The PDK used here is ASAP7 with modified .lib files: the timing, capacitance and power values were changed, while the .lef, .gds and wire RC files are unchanged. All results below are for the modified .lib, and differ from what the original PDK gives.

`src/rtl/pipe_ctrl.sv`:
```
// rtl/pipe_ctrl.sv - stall/flush sequencer for the five-stage LC-3b pipeline
module pipe_ctrl #(
  parameter int CW = 16
) (
  input  logic          clk,
  input  logic          reset,
  input  logic          imem_resp,
  input  logic          dmem_access,
  input  logic          dmem_resp,
  input  logic          load_use,
  input  logic          mispredict,
  input  logic [15:0]   br_target,
  output logic          imem_read,
  output logic          load_pc,
  output logic          pc_sel,
  output logic [15:0]   redirect_pc,
  output logic          load_if_id,
  output logic          load_id_ex,
  output logic          load_ex_mem,
  output logic          load_mem_wb,
  output logic          flush_if_id,
  output logic          flush_id_ex,
  output logic [CW-1:0] stall_count,
  output logic [CW-1:0] flush_count
);

  // DISCARD: a fetch was in flight at a mispredict; let it finish, then drop it
  typedef enum logic {RUN, DISCARD} state_t;

  state_t      state, state_next;
  logic [15:0] redir_q;
  logic        dstall;
  logic        take_flush;

  assign dstall = dmem_access & ~dmem_resp;

  // Next-state and all pipeline-register controls, decoded from state and hazards
  always_comb begin
    state_next  = state;
    imem_read   = 1'b0;
    load_pc     = 1'b0;
    pc_sel      = 1'b0;
    redirect_pc = (state == DISCARD) ? redir_q : br_target;
    load_if_id  = 1'b0;
    load_id_ex  = 1'b0;
    load_ex_mem = 1'b0;
    load_mem_wb = 1'b0;
    flush_if_id = 1'b0;
    flush_id_ex = 1'b0;
    take_flush  = 1'b0;
    if (reset) begin
      state_next = RUN;
    end else begin
      imem_read = 1'b1;
      case (state)
        RUN: begin
          if (dstall) begin
            // whole pipeline frozen; a mispredict will be seen again next cycle
          end else if (mispredict) begin
            load_if_id  = 1'b1;
            load_id_ex  = 1'b1;
            load_ex_mem = 1'b1;
            load_mem_wb = 1'b1;
            flush_if_id = 1'b1;
            flush_id_ex = 1'b1;
            take_flush  = 1'b1;
            if (imem_resp) begin
              load_pc = 1'b1;
              pc_sel  = 1'b1;
            end else begin
              state_next = DISCARD;
            end
          end else if (load_use) begin
            load_id_ex  = 1'b1;
            load_ex_mem = 1'b1;
            load_mem_wb = 1'b1;
            flush_id_ex = 1'b1;
          end else if (!imem_resp) begin
            load_if_id  = 1'b1;
            load_id_ex  = 1'b1;
            load_ex_mem = 1'b1;
            load_mem_wb = 1'b1;
            flush_if_id = 1'b1;
          end else begin
            load_pc     = 1'b1;
            load_if_id  = 1'b1;
            load_id_ex  = 1'b1;
            load_ex_mem = 1'b1;
            load_mem_wb = 1'b1;
          end
        end
        DISCARD: begin
          load_if_id  = ~dstall;
          load_id_ex  = ~dstall;
          load_ex_mem = ~dstall;
          load_mem_wb = ~dstall;
          flush_if_id = 1'b1;
          flush_id_ex = ~dstall;
          // the wrong-path word is dropped even if the back end is stalled
          if (imem_resp) begin
            load_pc    = 1'b1;
            pc_sel     = 1'b1;
            state_next = RUN;
          end
        end
        default: state_next = RUN;
      endcase
    end
  end

  // State register
  always_ff @(posedge clk) begin
    if (reset) state <= RUN;
    else       state <= state_next;
  end

  // Hold the redirect target while the in-flight fetch drains
  always_ff @(posedge clk) begin
    if (reset)
      redir_q <= 16'h0000;
    else if (state == RUN && state_next == DISCARD)
      redir_q <= br_target;
  end

  // Saturating stall and flush performance counters
  always_ff @(posedge clk) begin
    if (reset) begin
      stall_count <= '0;
      flush_count <= '0;
    end else begin
      if (!load_pc && stall_count != {CW{1'b1}})
        stall_count <= stall_count + 1'b1;
      if (take_flush && flush_count != {CW{1'b1}})
        flush_count <= flush_count + 1'b1;
    end
  end

endmodule

```
`config.mk`:
```
export PLATFORM = asap7
export DESIGN_NAME = pipe_ctrl
export DESIGN_NICKNAME = d
export VERILOG_FILES = /design/src/rtl/pipe_ctrl.sv
export SDC_FILE = /design/constraint.sdc
export NUM_CORES = 1
export LEC_CHECK = 0
export BC_NLDM_LIB_FILES = /design/modified/asap7sc7p5t_AO_RVT_FF_nldm_211120.lib /design/modified/asap7sc7p5t_INVBUF_RVT_FF_nldm_220122.lib /design/modified/asap7sc7p5t_OA_RVT_FF_nldm_211120.lib /design/modified/asap7sc7p5t_SIMPLE_RVT_FF_nldm_211120.lib /design/modified/asap7sc7p5t_SEQ_RVT_FF_nldm_220123.lib
export BUFFER_PORTS_ARGS = -buffer_cell BUFx4_ASAP7_75t_R
export CAP_MARGIN = 0
export CORE_MARGIN = 3
export CORE_UTILIZATION = 50
export CORNER = BC
export DETAILED_ROUTE_END_ITERATION = 12
export HOLD_SLACK_MARGIN = 15.0
export PLACE_DENSITY_LB_ADDON = 0.08
export SLEW_MARGIN = 30
export SYNTH_ARGS = -nofsm -noshare
export SYNTH_HDL_FRONTEND = slang
export SYNTH_SLANG_ARGS = --single-unit
```
`constraint.sdc`:
```
# times in ps, capacitances in fF
create_clock -name clk -period 250 [get_ports clk]
set_input_delay 0 -clock clk [delete_from_list [all_inputs] [get_ports clk]]
set_output_delay 0 -clock clk [all_outputs]
set_load 3 [all_outputs]
```
`asap7_excerpts/config.mk`:
```
# From asap7/config.mk (excerpt)
# The design's config.mk overrides what is set with ?=.
export DONT_USE_CELLS          = *x1p*_ASAP7* *xp*_ASAP7*
export DONT_USE_CELLS          += SDF* ICG*
export IO_PLACER_H             ?= M4
export IO_PLACER_V             ?= M5
export PLACE_DENSITY ?= 0.60
export MIN_ROUTING_LAYER       ?= M2
export MIN_CLK_ROUTING_LAYER   ?= M4
export MAX_ROUTING_LAYER       ?= M7
```
`asap7_excerpts/tech.lef`:
```
# From asap7/lef/asap7_tech_1x_201209.lef (excerpt)
LAYER M1
  TYPE ROUTING ;
  DIRECTION VERTICAL ;
  PITCH 0.036 ;
  WIDTH 0.018 ;
END M1
LAYER M2
  TYPE ROUTING ;
  DIRECTION HORIZONTAL ;
  WIDTH 0.018 ;
  PITCH 0.045 0.036 ;
END M2
LAYER M3
  TYPE ROUTING ;
  DIRECTION VERTICAL ;
  PITCH 0.036 ;
  WIDTH 0.018 ;
END M3
LAYER M4
  TYPE ROUTING ;
  DIRECTION HORIZONTAL ;
  PITCH 0.048 ;
  WIDTH 0.024 ;
END M4
LAYER M5
  TYPE ROUTING ;
  DIRECTION VERTICAL ;
  PITCH 0.048 ;
  WIDTH 0.024 ;
END M5
LAYER M6
  TYPE ROUTING ;
  DIRECTION HORIZONTAL ;
  PITCH 0.064 ;
  WIDTH 0.032 ;
END M6
LAYER M7
  TYPE ROUTING ;
  DIRECTION VERTICAL ;
  PITCH 0.064 ;
  WIDTH 0.032 ;
  TYPE ROUTING ;
  DIRECTION VERTICAL ;
END M7
# From asap7/lef/asap7sc7p5t_28_R_1x_220121a.lef (excerpt)
SITE asap7sc7p5t
  CLASS CORE ;
  SIZE 0.054 BY 0.270 ;
END asap7sc7p5t
```
`asap7_excerpts/setRC.tcl`:
```
# From asap7/setRC.tcl (excerpt)
# kohm/um and fF/um, for estimates until the routed wires are extracted.
set_layer_rc -layer M2 -resistance 4.62311E-02 -capacitance 1.84542E-01
set_layer_rc -layer M3 -resistance 3.63251E-02 -capacitance 1.53955E-01
set_layer_rc -layer M4 -resistance 2.03083E-02 -capacitance 1.89434E-01
set_layer_rc -layer M5 -resistance 1.93005E-02 -capacitance 1.71593E-01
set_layer_rc -layer M6 -resistance 1.18619E-02 -capacitance 1.76146E-01
set_layer_rc -layer M7 -resistance 1.25311E-02 -capacitance 1.47030E-01
set_wire_rc -signal -resistance 3.23151E-02 -capacitance 1.73323E-01
set_wire_rc -clock -resistance 5.13971E-02 -capacitance 1.44549E-01
```
`asap7_excerpts/modified/cells.lib`:
```
/* modified .lib (not the original values) */
/* Excerpt of the modified library that the flow read. It holds, for a selection of cell families,
   the type with the most instances after synthesis (run 1). Some cells of the worst setup path
   after layout (run 1) are included. Delay tables are given for some arcs of that path, cut to the
   rows and columns near its slews and loads. Where several tables fit an arc's edges, the slowest
   sets its delay; tables that set no delay on this path are left out. Further tables are examples,
   with their first few index points only. All files have the units and conditions of the first.
   Everything else is left out. */
/* /design/modified/asap7sc7p5t_AO_RVT_FF_nldm_211120.lib (modified) */
library (asap7sc7p5t_AO_RVT_FF_nldm_211120) {
  delay_model : table_lookup;
  capacitive_load_unit (1,ff);
  leakage_power_unit : "1pW";
  time_unit : "1ps";
  voltage_unit : "1V";
  nom_voltage : 0.77;
  lu_table_template (delay_template_7x7_x1) {
    variable_1 : input_net_transition;
    variable_2 : total_output_net_capacitance;
  }
  cell (AOI211x1_ASAP7_75t_R) {
    area : 0.17496;
    leakage_power () {
      value : 67.1941;
    }
    pin (Y) {
      direction : output;
      function : "(!A1 * !B * !C) + (!A2 * !B * !C)";
      timing () {
        related_pin : "A1";
        timing_sense : negative_unate;
        timing_type : combinational;
        cell_rise (delay_template_7x7_x1) {
          index_1 ("5, 10, 20");
          index_2 ("0.72, 1.44, 2.88");
          values ( \
            "5.58346, 7.18162, 10.3467", \
            "6.19289, 7.79839, 10.9686", \
            "7.09224, 8.81513, 12.035" \
          );
        }
      }
    }
    pin (A1) {
      direction : input;
      capacitance : 0.934085;
    }
    pin (A2) {
      direction : input;
      capacitance : 1.01694;
    }
    pin (B) {
      direction : input;
      capacitance : 0.994574;
    }
    pin (C) {
      direction : input;
      capacitance : 1.08087;
    }
  }
}
/* /design/modified/asap7sc7p5t_INVBUF_RVT_FF_nldm_220122.lib (modified) */
library (asap7sc7p5t_INVBUF_RVT_FF_nldm_211120) {
  lu_table_template (delay_template_7x7_x1) {
    variable_1 : input_net_transition;
    variable_2 : total_output_net_capacitance;
  }
  cell (BUFx2_ASAP7_75t_R) {
    area : 0.0729;
    leakage_power () {
      value : 73.9318;
    }
    pin (Y) {
      direction : output;
      function : "A";
    }
    pin (A) {
      direction : input;
      capacitance : 0.542419;
    }
  }
  cell (BUFx4_ASAP7_75t_R) {
    area : 0.10206;
    pin (Y) {
      direction : output;
      function : "A";
      timing () {
        related_pin : "A";
        timing_sense : positive_unate;
        timing_type : combinational;
        cell_rise (delay_template_7x7_x1) {
          index_1 ("5, 10, 20");
          index_2 ("2.88, 5.76");
          values ( \
            "14.7123, 16.8995", \
            "15.9842, 18.2238", \
            "18.5397, 20.7087" \
          );
        }
      }
    }
    pin (A) {
      direction : input;
      capacitance : 0.547048;
    }
  }
  cell (BUFx6f_ASAP7_75t_R) {
    area : 0.1458;
    pin (Y) {
      direction : output;
      function : "A";
      timing () {
        related_pin : "A";
        timing_sense : positive_unate;
        timing_type : combinational;
        cell_fall (delay_template_7x7_x1) {
          index_1 ("40, 80");
          index_2 ("5.76, 11.52, 23.04");
          values ( \
            "18.5238, 20.8493, 24.9116", \
            "23.7253, 26.2263, 30.4307" \
          );
        }
      }
    }
    pin (A) {
      direction : input;
      capacitance : 1.25317;
    }
  }
  cell (INVx1_ASAP7_75t_R) {
    area : 0.04374;
    leakage_power () {
      value : 45.9888;
    }
    pin (Y) {
      direction : output;
      function : "!A";
      timing () {
        related_pin : "A";
        timing_sense : negative_unate;
        timing_type : combinational;
        cell_fall (delay_template_7x7_x1) {
          index_1 ("40, 80, 160");
          index_2 ("5.76, 11.52, 23.04, 46.08");
          values ( \
            "24.5249, 36.8162, 60.7246, 108.473", \
            "32.0642, 47.7315, 72.105, 120.3", \
            "41.2593, 62.4946, 94.1859, 143.383" \
          );
        }
      }
    }
    pin (A) {
      direction : input;
      capacitance : 0.683716;
    }
  }
}
/* /design/modified/asap7sc7p5t_OA_RVT_FF_nldm_211120.lib (modified) */
library (asap7sc7p5t_OA_RVT_FF_nldm_211120) {
  lu_table_template (delay_template_7x7_x1) {
    variable_1 : input_net_transition;
    variable_2 : total_output_net_capacitance;
  }
  power_lut_template (power_template_7x7_x1) {
    variable_1 : input_transition_time;
    variable_2 : total_output_net_capacitance;
  }
  cell (OA211x2_ASAP7_75t_R) {
    area : 0.11664;
    leakage_power () {
      value : 127.449;
    }
    pin (Y) {
      direction : output;
      function : "(A1 * B * C) + (A2 * B * C)";
      internal_power () {
        related_pin : "C";
        when : "(!A1 * A2 * B)";
        rise_power (power_template_7x7_x1) {
          index_1 ("5, 10");
          index_2 ("1.44, 2.88, 5.76");
          values ( \
            "0.333782, 0.342508, 0.355938", \
            "0.330687, 0.339117, 0.352663" \
          );
        }
      }
    }
    pin (A1) {
      direction : input;
      capacitance : 0.584459;
    }
    pin (A2) {
      direction : input;
      capacitance : 0.616053;
    }
    pin (B) {
      direction : input;
      capacitance : 0.471978;
    }
    pin (C) {
      direction : input;
      capacitance : 0.483042;
    }
  }
  cell (OA21x2_ASAP7_75t_R) {
    area : 0.10206;
    pin (Y) {
      direction : output;
      function : "(A1 * B) + (A2 * B)";
      timing () {
        related_pin : "B";
        timing_sense : positive_unate;
        timing_type : combinational;
        when : "(A1 * !A2)";
        cell_rise (delay_template_7x7_x1) {
          index_1 ("5, 10");
          index_2 ("1.44, 2.88");
          values ( \
            "11.841, 13.7032", \
            "12.5113, 14.3722" \
          );
        }
      }
    }
    pin (A1) {
      direction : input;
      capacitance : 0.667826;
    }
    pin (A2) {
      direction : input;
      capacitance : 0.700369;
    }
    pin (B) {
      direction : input;
      capacitance : 0.687227;
    }
  }
}
/* /design/modified/asap7sc7p5t_SIMPLE_RVT_FF_nldm_211120.lib (modified) */
library (asap7sc7p5t_SIMPLE_RVT_FF_nldm_250407) {
  lu_table_template (delay_template_7x7) {
    variable_1 : input_net_transition;
    variable_2 : total_output_net_capacitance;
  }
  power_lut_template (power_template_7x7) {
    variable_1 : input_transition_time;
    variable_2 : total_output_net_capacitance;
  }
  cell (AND3x1_ASAP7_75t_R) {
    area : 0.08748;
    cell_leakage_power : 105.751;
    leakage_power () {
      value : 105.751;
    }
    pin (Y) {
      direction : output;
      function : "(A * B * C)";
      timing () {
        related_pin : "A";
        timing_sense : positive_unate;
        timing_type : combinational;
        cell_rise (delay_template_7x7) {
          index_1 ("5, 10, 20");
          index_2 ("0.72, 1.44");
          values ( \
            "11.7051, 13.6075", \
            "12.6383, 14.5301", \
            "14.488, 16.3897" \
          );
        }
      }
    }
    pin (A) {
      direction : input;
      capacitance : 0.56839;
    }
    pin (B) {
      direction : input;
      capacitance : 0.532829;
    }
    pin (C) {
      direction : input;
      capacitance : 0.561513;
    }
  }
  cell (NAND2x1_ASAP7_75t_R) {
    area : 0.08748;
    cell_leakage_power : 113.916;
    leakage_power () {
      value : 113.916;
    }
    pin (Y) {
      direction : output;
      function : "(!A) + (!B)";
      timing () {
        related_pin : "B";
        timing_sense : negative_unate;
        timing_type : combinational;
        cell_rise (delay_template_7x7) {
          index_1 ("10, 20, 40, 80");
          index_2 ("0.72, 1.44");
          values ( \
            "5.93094, 7.53646", \
            "7.63511, 9.7584", \
            "10.1306, 12.9124", \
            "13.8697, 17.5326" \
          );
        }
      }
      internal_power () {
        related_pin : "B";
        rise_power (power_template_7x7) {
          index_1 ("5, 10, 20");
          index_2 ("0.72, 1.44, 2.88");
          values ( \
            "0.445466, 0.487039, 0.525076", \
            "0.406292, 0.44236, 0.484312", \
            "0.392442, 0.414019, 0.442967" \
          );
        }
      }
    }
    pin (A) {
      direction : input;
      capacitance : 1.23004;
    }
    pin (B) {
      direction : input;
      capacitance : 1.23183;
    }
  }
  cell (NOR3x1_ASAP7_75t_R) {
    area : 0.16038;
    cell_leakage_power : 54.79;
    leakage_power () {
      value : 54.79;
    }
    pin (Y) {
      direction : output;
      function : "(!A * !B * !C)";
      timing () {
        related_pin : "A";
        timing_sense : negative_unate;
        timing_type : combinational;
        cell_rise (delay_template_7x7) {
          index_1 ("5, 10, 20");
          index_2 ("0.72, 1.44");
          values ( \
            "3.47102, 4.53896", \
            "4.17598, 5.25823", \
            "5.06663, 6.49128" \
          );
        }
      }
    }
    pin (A) {
      direction : input;
      capacitance : 1.62181;
    }
    pin (B) {
      direction : input;
      capacitance : 1.57803;
    }
    pin (C) {
      direction : input;
      capacitance : 1.53364;
    }
  }
  cell (OR3x1_ASAP7_75t_R) {
    area : 0.08748;
    cell_leakage_power : 65.526;
    leakage_power () {
      value : 65.526;
    }
    pin (Y) {
      direction : output;
      function : "(A) + (B) + (C)";
      timing () {
        related_pin : "A";
        timing_sense : positive_unate;
        timing_type : combinational;
        cell_rise (delay_template_7x7) {
          index_1 ("5, 10");
          index_2 ("0.72, 1.44, 2.88");
          values ( \
            "7.589, 9.17024, 12.134", \
            "8.65807, 10.2413, 13.2108" \
          );
        }
      }
    }
    pin (A) {
      direction : input;
      capacitance : 0.588326;
    }
    pin (B) {
      direction : input;
      capacitance : 0.551868;
    }
    pin (C) {
      direction : input;
      capacitance : 0.581641;
    }
  }
  cell (XNOR2x1_ASAP7_75t_R) {
    area : 0.17496;
    cell_leakage_power : 227.098;
    leakage_power () {
      value : 227.098;
    }
    pin (Y) {
      direction : output;
      function : "(A * B) + (!A * !B)";
      timing () {
        related_pin : "A";
        timing_sense : non_unate;
        timing_type : combinational;
        cell_rise (delay_template_7x7) {
          index_1 ("5, 10");
          index_2 ("0.72, 1.44, 2.88");
          values ( \
            "5.93072, 7.51542, 10.5606", \
            "7.18524, 8.74008, 11.7828" \
          );
        }
      }
    }
    pin (A) {
      direction : input;
      capacitance : 1.6476;
    }
    pin (B) {
      direction : input;
      capacitance : 1.66526;
    }
  }
}
/* /design/modified/asap7sc7p5t_SEQ_RVT_FF_nldm_220123.lib (modified) */
library (asap7sc7p5t_SEQ_RVT_FF_nldm_220123) {
  lu_table_template (delay_template_7x7) {
    variable_1 : input_net_transition;
    variable_2 : total_output_net_capacitance;
  }
  power_lut_template (passive_power_template_7x1) {
    variable_1 : input_transition_time;
  }
  cell (DFFHQNx1_ASAP7_75t_R) {
    area : 0.2916;
    leakage_power () {
      value : 204.949;
    }
    pin (QN) {
      direction : output;
      function : "IQN";
      timing () {
        related_pin : "CLK";
        timing_sense : non_unate;
        timing_type : rising_edge;
        cell_rise (delay_template_7x7) {
          index_1 ("20, 40");
          index_2 ("5.76, 11.52");
          values ( \
            "46.8626, 60.2665", \
            "49.9781, 63.3818" \
          );
        }
      }
    }
    pin (CLK) {
      direction : input;
      capacitance : 0.443708;
      internal_power () {
        when : "(!D * !QN)";
        fall_power (passive_power_template_7x1) {
          index_1 ("5, 10, 20");
          values ( \
            "1.1971, 1.18744, 1.17884" \
          );
        }
      }
    }
    pin (D) {
      direction : input;
      capacitance : 0.528147;
    }
    ff (IQN,IQNN) {
      clocked_on : "CLK";
      next_state : "!D";
    }
  }
}
```
The following results are with the modified .lib, not the original.
== Cells and area after synthesis (run 1), for the excerpt's cell types ==
{| class="wikitable"
|+ Cells by type
! library cell !! count !! area (um2)
|-
| DFFHQNx1 || 49 || 14.288
|-
| NAND2x1 || 47 || 4.112
|-
| INVx1 || 42 || 1.837
|-
| OA211x2 || 20 || 2.333
|-
| OA21x2 || 19 || 1.939
|-
| AND3x1 || 16 || 1.400
|-
| BUFx2 || 15 || 1.094
|-
| OR3x1 || 14 || 1.225
|-
| NOR3x1 || 6 || 0.962
|-
| AOI211x1 || 4 || 0.700
|-
| XNOR2x1 || 4 || 0.700
|-
| BUFx6f || 2 || 0.292
|-
| other types (18) || 64 || 6.998
|-
| total || 302 || 37.879
|}

== Slew, load and delay along the final worst setup path (run 1) ==
With extracted wires. A load is pins plus wire; the timer also models wire resistance, so a delay can differ from the table's value at that load.

* Path kind: reg-to-output
* Launch clock arrival: 31.6 ps

{| class="wikitable"
|+ Arcs
! library cell !! arc !! transitions !! input wire delay (ps) !! input transition (ps) !! load capacitance (fF) !! arc delay (ps)
|-
| DFFHQNx1 || CLK -> QN || rise -> rise || 0.0 || 23.7 || 6.92 || 50.0
|-
| INVx1 || A -> Y || rise -> fall || 0.3 || 41.9 || 14.27 || 41.6
|-
| BUFx6f || A -> Y || fall -> fall || 2.9 || 72.6 || 20.92 || 26.5
|-
| NAND2x1 || B -> Y || fall -> rise || 5.0 || 26.1 || 0.74 || 8.5
|-
| OA21x2 || B -> Y || rise -> rise || 0.1 || 9.5 || 0.57 || 11.3
|-
| BUFx4 || A -> Y || rise -> rise || 0.0 || 4.8 || 3.58 || 14.9
|}

* Arrival: 193.6 ps
* Required time: 250.0 ps
* Slack: 56.4 ps

The following results are with the modified .lib, not the original.
==> results of run 1 <==
[sequential cells by signal, summed over array words and instances, names as in the netlist]
name,count
flush_count,16
redir_q,16
stall_count,16
state,1
[kinds of logic after synthesis]
| logic type | after synthesis |
|---|---|
| simple gates | 129 |
| buf+inv | 61 |
| compound gates | 57 |
| flops | 49 |
| xor+xnor | 6 |
[layer usage]
layer	part of all wire, %	global-route usage (%)	vias up
M1	-	-	1303
M2	34	9.926	1574
M3	47	10.69	148
M4	12	3.523	49
M5	6.7	2.174	0
M6	0	0	0
M7	0	0	-
[worst max-delay path, delay by kind of cell (launching register included)]
kind | cells | cell delay, ps
AO/OA/AOI/OAI | 1 | 11
buffers and inverters | 3 | 83
flip-flops | 1 | 50
AND/OR/NAND/NOR | 1 | 8
[final timing paths]
| check | from | endpoint | slack (ps) | depth (start not counted) |
|---|---|---|---|---|
| setup reg to reg | state | redir_q[8] | 72 | 6 |
| hold / removal | load_use | stall_count[0] | 17 | 5 |
| setup / recovery | state | redirect_pc[3] | 56 | 5 |
| hold reg to reg | stall_count[6] | stall_count[6] | 35 | 1 |
[metrics by stage]
step / hold slack (ps) / cells / instance area (um^2)
5_1_grt: 16.79 / 515 / 52.95
4_1_cts: 15.67 / 515 / 52.95
6_report: 16.99 / 515 / 52.95
2_1_floorplan: 6.866 / 302 / 37.88
3_5_place_dp: 15.03 / 427 / 46.57
3_3_place_gp: 15.59 / 427 / 46.57
[timing repair]
action | in CTS | in global routing
hold endpoints to repair | 28 | 0
endpoints found under the setup margin | 0 | 0
hold buffers | 80 | 0
setup buffers | 0 | 0
[power by group through the flow]
stage	clock, mW	sequential (mW)	combinational [mW]
after floorplan	0	0.524	0.0849
after global placement	0	0.526	0.141
after detailed placement	0	0.526	0.141
after CTS	0.141	0.506	0.177
after global routing	0.148	0.507	0.182
final	0.138	0.506	0.176
[cells in the final DEF, fill, tap and decap left out]
master | netlist | layout
INVx1 | 42 | 42
BUFx2 | 15 | 86
OR4x2 | 3 | 3
OA21x2 | 19 | 19
AND2x4 | 2 | 2
OAI21x1 | 6 | 6
OA211x2 | 20 | 20
AOI21x1 | 3 | 3
AOI211x1 | 4 | 4
OR2x6 | 1 | 1
NOR3x1 | 6 | 6
OR2x2 | 8 | 8
OR4x1 | 12 | 12
INVx2 | 0 | 2
AO21x1 | 2 | 2
OR3x4 | 2 | 2
NAND2x1 | 47 | 47
OR5x1 | 3 | 3
AND3x1 | 16 | 16
AO22x1 | 1 | 1
BUFx3 | 2 | 1
XNOR2x1 | 4 | 4
OR3x2 | 3 | 3
NOR2x1 | 6 | 6
AO211x2 | 1 | 1
AND2x2 | 6 | 6
AOI221x1 | 1 | 1
OR3x1 | 14 | 14
DFFHQNx1 | 49 | 49
BUFx6f | 2 | 2
BUFx4 | 0 | 79
XNOR2x2 | 2 | 2
[layout make-up]
class	count	share of cell area, %
multi-input cells	192	38.13
repair buffers	162	26.95
clock buffers	6	0.8260
well taps	62	3.414
inverters	42	3.469
flip-flops and latches	49	26.98
clock inverters	2	0.2203
==> results.toml, run 1 <==
[outcome]
status = "completed"

[synthesis]
syn_nets = 325
ys_seq_area_share_pct = 37.72
synth_flop_cell = "DFFHQNx1"
yosysWarnings = 1
synthMostInstantiatedCell = "DFFHQNx1"
synth_compound_area_share_pct = 17.86
synth-xor-area-share_pct = 2.694
async_flop_share_pct = 0
yosys.area.top_type = "DFFHQNx1"
ys_ff_latch = 49
synth_comb_area_leader = "simple AND/OR/NAND/NOR gates"
synth_top_area_share_pct = 37.72
yosysUniqueCellTypes = 30
syn_avg_cell_area_um2 = 0.1254
yosys.area_share.adder_pct = 0
synth_common_cells = "DFFHQNx1, NAND2x1, INVx1, OA211x2, OA21x2"
synthCells = 302
yosys-top-cells-area = "DFFHQNx1, NAND2x1, OA211x2"
yosys.area_share.simple_pct = 32.76
synth.cell_area_um2 = 37.88

[routing]
final_antenna_net_count = 0
firstDrtPassIters = 4
vias_per_cell = 5.969
drc = 0
m2_length_um = 323
wl_m4_um = 114
num_vias = 3074
wl_m3_um = 443
drt_wl_total_um = 945
routedWlPerCell_um = 1.835
first_iter_violations = 58

[critical_path]
crit_path_start_kind = "register"
arrival_ps = 194
slowest_delay_ps = 50
worstSetupPathType = "register to output pin"
crit_path_max_fanout = 20
slowest_stage = "DFFHQNx1"
crit_required_ps = 250
endpoint_kind = "output pin"
cp_cell_sequence = "INVx1 > BUFx6f > NAND2x1 > OA21x2 > BUFx4"

[power_and_ir_drop]
power.switching_mw = 0.1518
power_density_nw_per_um2 = 15480
clkPwrFrac_pct = 16.8
p_total_mw = 0.8199
ir_drop_v = 0.003757
p_int_mw = 0.6680
p_leak_nw = 39.42
comb_power_share_pct = 21.5
p_sw_share_pct = 18.52
seq_power_share_pct = 61.7

[grt]
grt_max_degree = 44
grt.total_usage_pct = 5.378
grt_pass1_vias = 3044
grt_overflow_total = 0
grt_pass1_wl_um = 1505

[clocking]
clockBufferDepth = 2
clk_pin_slew_ps = 24
root_buffer = "BUFx2"
worstSkewPairLatency_ps = 33
cts_buffers = 5
cts_max_level = 2
cts_resized = 0
numClockSinks = 49
cts_tree = "done"

[final_layout]
final_net_count = 475
syn_to_final_growth_pct = 39.80
multi_input_area_um2 = 20.19
seqCellArea_um2 = 14.29
num_antenna_cells = 0
drive_gt1_share_pct = 52.32
n_fill_cell = 379
final_util_pct = 73.23

[placed_design]
place_ws_ps = 83.32
place.gp.congestion = 0.5368
post-dp-hpwl_um = 682.1
port_buffers = 79

[die]
start_util_pct = 52.38
rows = 31
core_area_um2 = 72.32
die_area_um2 = 216.2
ios = 80
die_h_um = 14.70
die_w_um = 14.70

[timing]
fin_skew_ps = 2.988
final.min_clock_period_ps = 193.6
min_period_over_period_pct = 77.43
slew_violations = 0
finalSetupTns_ps = 0
setup_viol = 0
fmax_mhz = 5166
max_slew_margin_pct = 73.49
hold_violations = 0
grt_setup_unrepaired = "false"
worst_slack_ps = 56.43
tightest_slew_ps = 84.84

[worst_hold_path]
hold_class = "primary input to register"

[flow_run]
drv_cap = 0
(Power assumes the default switching activity.)
==> run 2, diff against run 1 <==
--- a/config.mk
+++ b/config.mk
@@ -5,6 +5,7 @@
 export SDC_FILE = /design/constraint.sdc
 export NUM_CORES = 1
 export LEC_CHECK = 0
+export ABC_AREA = 1
 export BC_NLDM_LIB_FILES = /design/modified/asap7sc7p5t_AO_RVT_FF_nldm_211120.lib /design/modified/asap7sc7p5t_INVBUF_RVT_FF_nldm_220122.lib /design/modified/asap7sc7p5t_OA_RVT_FF_nldm_211120.lib /design/modified/asap7sc7p5t_SIMPLE_RVT_FF_nldm_211120.lib /design/modified/asap7sc7p5t_SEQ_RVT_FF_nldm_220123.lib
 export BUFFER_PORTS_ARGS = -buffer_cell BUFx4_ASAP7_75t_R
 export CAP_MARGIN = 0
==> constraint.sdc (replaced) <==
# times in ps, capacitances in fF
create_clock -name clk -period 190 [get_ports clk]
set_input_delay 0 -clock clk [delete_from_list [all_inputs] [get_ports clk]]
set_output_delay 0 -clock clk [all_outputs]
set_load 3 [all_outputs]
The following results are with the modified .lib, not the original.
==> run 2 against run 1 <==
Compared with the run above: register-to-register slack lost 35 ps; sequential power grew 30%; design area grew 19%.
==> results.toml, run 2 <==
[grt]
grt_pass1_wl_um = 1835
grt_pass1_vias = 3829
grt_max_degree = 33
grt_overflow_total = 0
grt.total_usage_pct = 5.591

[timing]
fmax_mhz = 6251
setup_viol = 0
grt_setup_unrepaired = "false"
finalSetupTns_ps = 0
final.min_clock_period_ps = 160.0
whs_ps = 16.52
slew_violations = 0
min_period_over_period_pct = 84.20
hold_violations = 0
tightest_slew_ps = 91.65
max_slew_margin_pct = 71.36
worst_slack_ps = 30.02
fin_skew_ps = 3.677

[critical_path]
startpoint = "state"
crit_path_max_fanout = 6
arrival_ps = 160
worst_r2r_startpoint = "stall_count[0]"
timing.rr.end = "stall_count[7]"
endpoint_kind = "output pin"
worstSetupPathType = "register to output pin"
crit_required_ps = 190
crit_path_start_kind = "register"
rrSetupSlack_ps = 37
worst_r2r_path_depth = 7

[clocking]
cts_tree = "done"
clockBufferDepth = 2
cts_resized = 0
cts_max_level = 2
postCtsSetupBuffers = 0
worstSkewPairLatency_ps = 34
clk_pin_slew_ps = 25
numClockSinks = 49
cts_buffers = 5
root_buffer = "BUFx2"

[final_layout]
n_fill_cell = 552
reg.largest.list = "flush_count (16), redir_q (16), stall_count (16)"
stdcell_area_um2 = 63.16
num_antenna_cells = 0
seqCellArea_um2 = 14.29
fin_cells = 638
multi_input_area_um2 = 29.85
final_common_cell = "NOR2x1"
drive_gt1_share_pct = 39.08
final_util_pct = 68.01
mostFrequentLayoutCells = "NOR2x1, BUFx4, BUFx2"
final_net_count = 590
syn_to_final_growth_pct = 28.81

[routing]
first_iter_violations = 67
num_vias = 3879
drc = 0
vias_per_cell = 6.080
firstDrtPassIters = 3
routedWlPerCell_um = 1.795
final_antenna_net_count = 0
drt_wl_total_um = 1145

[synthesis]
yosys-top-cells-area = "DFFHQNx1, NOR2x1, AOI21x1"
yosysUniqueCellTypes = 24
syn_nets = 453
yosys.area.top_type = "DFFHQNx1"
ys_seq_area_share_pct = 29.14
ys_ff_latch = 49
synth_flop_cell = "DFFHQNx1"
synth_common_cells = "NOR2x1, INVx1, DFFHQNx1, AOI21x1, NAND2x1"
synthCells = 430
syn_avg_cell_area_um2 = 0.1140
synth_top_area_share_pct = 29.14
synth.cell_area_um2 = 49.03
yosysWarnings = 1
synthMostInstantiatedCell = "NOR2x1"
async_flop_share_pct = 0

[power_and_ir_drop]
seq_power_share_pct = 58.4
ir_drop_v = 0.006347
power.switching_mw = 0.2142
p_total_mw = 1.123
p_leak_nw = 45.78
power_density_nw_per_um2 = 17780
p_sw_share_pct = 19.07
clkPwrFrac_pct = 22.2
comb_power_share_pct = 19.3
p_int_mw = 0.9090

[placed_design]
placed_cell_area_um2 = 57.04
post-dp-hpwl_um = 871.5
place_inst = 557
port_buffers = 79
place_ws_ps = 45.56
place.gp.congestion = 0.5300

[flow_run]
drv_cap = 0

[worst_hold_path]
hold_start = "br_target[14]"
hold_class = "primary input to register"
hold_depth = 6
holdPathEnd = "redir_q[14]"

[die]
ios = 80
die_area_um2 = 252.9
core_area_um2 = 92.87
die_w_um = 15.90
die_h_um = 15.90
rows = 35
start_util_pct = 52.79

[outcome]
status = "completed"
run 2: cell count changes after synthesis, sizes merged, moves of 6 or more:
| cell | before | now |
|---|---|---|
| XNOR2 | 6 | 0 |
| OA211 | 20 | 1 |
| BUF | 19 | 26 |
| OR4 | 15 | 0 |
| AOI21 | 3 | 38 |
| NOR2 | 6 | 115 |
| OR2 | 9 | 0 |
| AND2 | 8 | 28 |
| INV | 42 | 55 |
| AND3 | 16 | 5 |
| AO21 | 2 | 32 |
| OAI21 | 6 | 12 |
| OR3 | 19 | 0 |
| NAND2 | 47 | 36 |
run 2: what timing repair did:
item	4_1_cts	5_1_grt
hold buffers	73	0
endpoints found under the hold margin	47	0
endpoints found under the setup margin	0	0
run 2: worst max-delay path by stage:
stage	endpoint	cells after the start
3_5_place_dp	flush_count[13]	7
5_1_grt	load_pc	7
6_report	load_pc	7
2_1_floorplan	stall_count[11]	7
3_3_place_gp	flush_count[13]	7
4_1_cts	load_pc	7
run 2: routing by layer:
| metal | routed length, um | vias up | GRT usage (%) |
|---|---|---|---|
| M4 | 166 | 48 | 3.896 |
| M7 | 0 | - | 0 |
| M1 | - | 1614 | - |
| M6 | 0 | 0 | 0 |
| M2 | 389 | 1999 | 10.77 |
| M3 | 527 | 218 | 10.76 |
| M5 | 61 | 0 | 1.947 |
run 2: critical path, cell delays in order (launching register included):
cell and delay [ps]:
DFFHQNx1 47, INVx1 12, NOR2x1 7, AOI21x1 8
BUFx2 16, INVx2 10, NOR2x2 8, BUFx4 17
run 2: cell type report:
| cell class | instances | share of cell area, % |
|---|---|---|
| clock inverters | 2 | 0.1847 |
| clock buffers | 6 | 1.085 |
| repair buffers | 156 | 21.75 |
| flip-flops and latches | 49 | 22.62 |
| inverters | 55 | 3.878 |
| well taps | 70 | 3.232 |
| multi-input cells | 300 | 47.25 |
run 2: cells by family after synthesis:
group           synth area share [%]
compound gates                 25.13
flops                          29.14
simple gates                   35.74
buf+inv                        9.991
run 2: power by group through the flow:
stage               Sequential (mW)  Clock (mW)  Combinational [mW]
global placement              0.682           0               0.181
detailed placement            0.682           0               0.181
finish                        0.656       0.250               0.217
CTS                           0.656       0.252               0.219
floorplan                     0.681           0               0.116
global route                  0.657       0.263               0.226
==> run 3, diff against run 2 <==
--- a/config.mk
+++ b/config.mk
@@ -5,7 +5,7 @@
 export SDC_FILE = /design/constraint.sdc
 export NUM_CORES = 1
 export LEC_CHECK = 0
-export ABC_AREA = 1
+export ABC_AREA = 0
 export BC_NLDM_LIB_FILES = /design/modified/asap7sc7p5t_AO_RVT_FF_nldm_211120.lib /design/modified/asap7sc7p5t_INVBUF_RVT_FF_nldm_220122.lib /design/modified/asap7sc7p5t_OA_RVT_FF_nldm_211120.lib /design/modified/asap7sc7p5t_SIMPLE_RVT_FF_nldm_211120.lib /design/modified/asap7sc7p5t_SEQ_RVT_FF_nldm_220123.lib
 export BUFFER_PORTS_ARGS = -buffer_cell BUFx4_ASAP7_75t_R
 export CAP_MARGIN = 0
==> constraint.sdc (replaced) <==
# times in ps, capacitances in fF
create_clock -name clk -period 151 [get_ports clk]
set_input_delay 0 -clock clk [delete_from_list [all_inputs] [get_ports clk]]
set_output_delay 0 -clock clk [all_outputs]
set_load 3 [all_outputs]
The following results are with the modified .lib, not the original.
==> run 3 against run 2 <==
Compared with the run above: combinational power is 44% higher; first-iteration DRC count is 13% lower; sequential cell count stayed put; sequential power is 27% higher; design area is 11% lower; global-route usage is 0.27 points higher; hold slack better by 6.3 ps; total power is 23% higher; clock-buffer cell count is 1 lower; critical endpoint is now redirect_pc[0]; largest power group unchanged; highest routed layer unchanged.
==> results.toml, run 3 (synthesized netlist as in run 1, its figures left out) <==
[outcome]
status = "completed"

[final_layout]
final_util_pct = 77.60
syn_to_final_growth_pct = 48.15
mostFrequentLayoutCells = "BUFx2, BUFx4, DFFHQNx1"
reg.largest.list = "flush_count (16), redir_q (16), stall_count (16)"
drive_gt1_share_pct = 55.83
final_common_cell = "BUFx2"
num_antenna_cells = 0
final_net_count = 511
fin_cells = 551

[grt]
grt_pass1_wl_um = 1634
grt_max_degree = 44
grt.total_usage_pct = 5.862
grt_pass1_vias = 3325
grt_overflow_total = 0

[power_and_ir_drop]
ir_drop_v = 0.007046
power_density_nw_per_um2 = 24580
p_leak_nw = 43.66
p_total_mw = 1.380

[placed_design]
post-dp-hpwl_um = 733.5
port_buffers = 79
place.gp.congestion = 0.5399
place_inst = 458

[timing]
grt_setup_unrepaired = "false"
hold_violations = 0
slew_violations = 0
min_period_over_period_pct = 96.74
setup_viol = 0
fmax_mhz = 6846
fin_skew_ps = 3.134
finalSetupTns_ps = 0
tightest_slew_ps = 63.27
final.min_clock_period_ps = 146.1
max_slew_margin_pct = 80.23

[clocking]
cts_resized = 0
cts_max_level = 2
worstSkewPairLatency_ps = 33
cts_buffers = 5
clockBufferDepth = 2
cts_tree = "done"
clk_pin_slew_ps = 26
root_buffer = "BUFx2"
numClockSinks = 49

[routing]
firstDrtPassIters = 4
drc = 0
final_antenna_net_count = 0
first_iter_violations = 58
num_vias = 3293
drt_wl_total_um = 1039
routedWlPerCell_um = 1.886
vias_per_cell = 5.976

[critical_path]
timing.rr.end = "stall_count[3]"
crit_path_max_fanout = 32
crit_required_ps = 151
worstSetupPathType = "register to output pin"
worst_r2r_path_depth = 6
worst_r2r_startpoint = "stall_count[10]"
rrSetupSlack_ps = 7
endpoint_kind = "output pin"
arrival_ps = 146
crit_path_start_kind = "register"

[worst_hold_path]
hold_class = "primary input to register"
hold_start = "br_target[14]"
holdPathEnd = "redir_q[14]"
hold_depth = 6

[die]
die_w_um = 14.70
die_h_um = 14.70
ios = 80
start_util_pct = 52.38
die_area_um2 = 216.2
core_area_um2 = 72.32
rows = 31

[flow_run]
drv_cap = 0
==> run 3: cell count changes in the layout (fill, tap and decap cells not counted), moves of 12 or more <==
| cell | previous run | this run |
|---|---|---|
| NOR2x1 | 109 | 6 |
| AOI21x1 | 38 | 3 |
| AO21x1 | 32 | 2 |
| BUFx3 | 4 | 32 |
| AND2x2 | 27 | 6 |
| OA211x2 | 1 | 20 |
| OR3x1 | 0 | 14 |
| NAND2x1 | 35 | 47 |
| OR4x1 | 0 | 12 |
==> run 3: layer usage <==
layer	vias to the layer above	GRT usage, %	wire [um]
M1	1375	-	-
M7	-	0	0
M5	0	2.362	66
M2	1708	10.54	337
M3	157	12.36	519
M6	0	0	0
M4	53	3.228	117
==> run 3: how the worst max path moves through the flow <==
stage                          startpoint        endpoint  cells after the start
after floorplan            stall_count[8]  stall_count[3]                      6
after global placement    stall_count[10]  stall_count[3]                      6
after detailed placement  stall_count[10]  stall_count[3]                      6
after CTS                           state  redirect_pc[0]                      5
after global routing      stall_count[10]  stall_count[3]                      6
final                               state  redirect_pc[0]                      5
==> run 3: layout make-up <==
cell class	instances	area, um^2
Multi-Input combinational cell	192	20.19
Timing Repair Buffer	198	17.42
Fill cell	394	16.20
Sequential cell	49	14.29
Inverter	42	1.837
Tap cell	62	1.808
Clock buffer	5	0.3645
Clock inverter	3	0.2041
==> run 3: stage by stage <==
| step | instance area (um^2) | worst slack, ps | hold slack (ps) |
|---|---|---|---|
| detailed placement | 49.34 | 6.761 | 15.38 |
| finish | 56.12 | 4.920 | 22.81 |
| global route | 56.12 | 2.312 | 21.76 |
| global placement | 49.34 | 8.581 | 15.17 |
| floorplan | 37.88 | 1.726 | 6.866 |
| CTS | 56.03 | 4.386 | 21.04 |
==> run 3: power breakdown <==
part           leakage [nW]  switching (mW)  internal, mW
Sequential             10.9         0.00951         0.824
Combinational          32.3           0.104         0.208
Clock                 0.369           0.151        0.0828
==> run 3: timing repair <==
item                       CTS  global route
hold buffers                84             0
hold endpoints to repair    31             0
setup endpoints to repair    0            12
setup buffers                0             1
==> run 3: critical path, cell delays in order (launching register included) <==
cell and delay (ps):
DFFHQNx1 35, INVx1 8, BUFx6f 16, NAND2x1 14, OA21x2 13, BUFx4 15
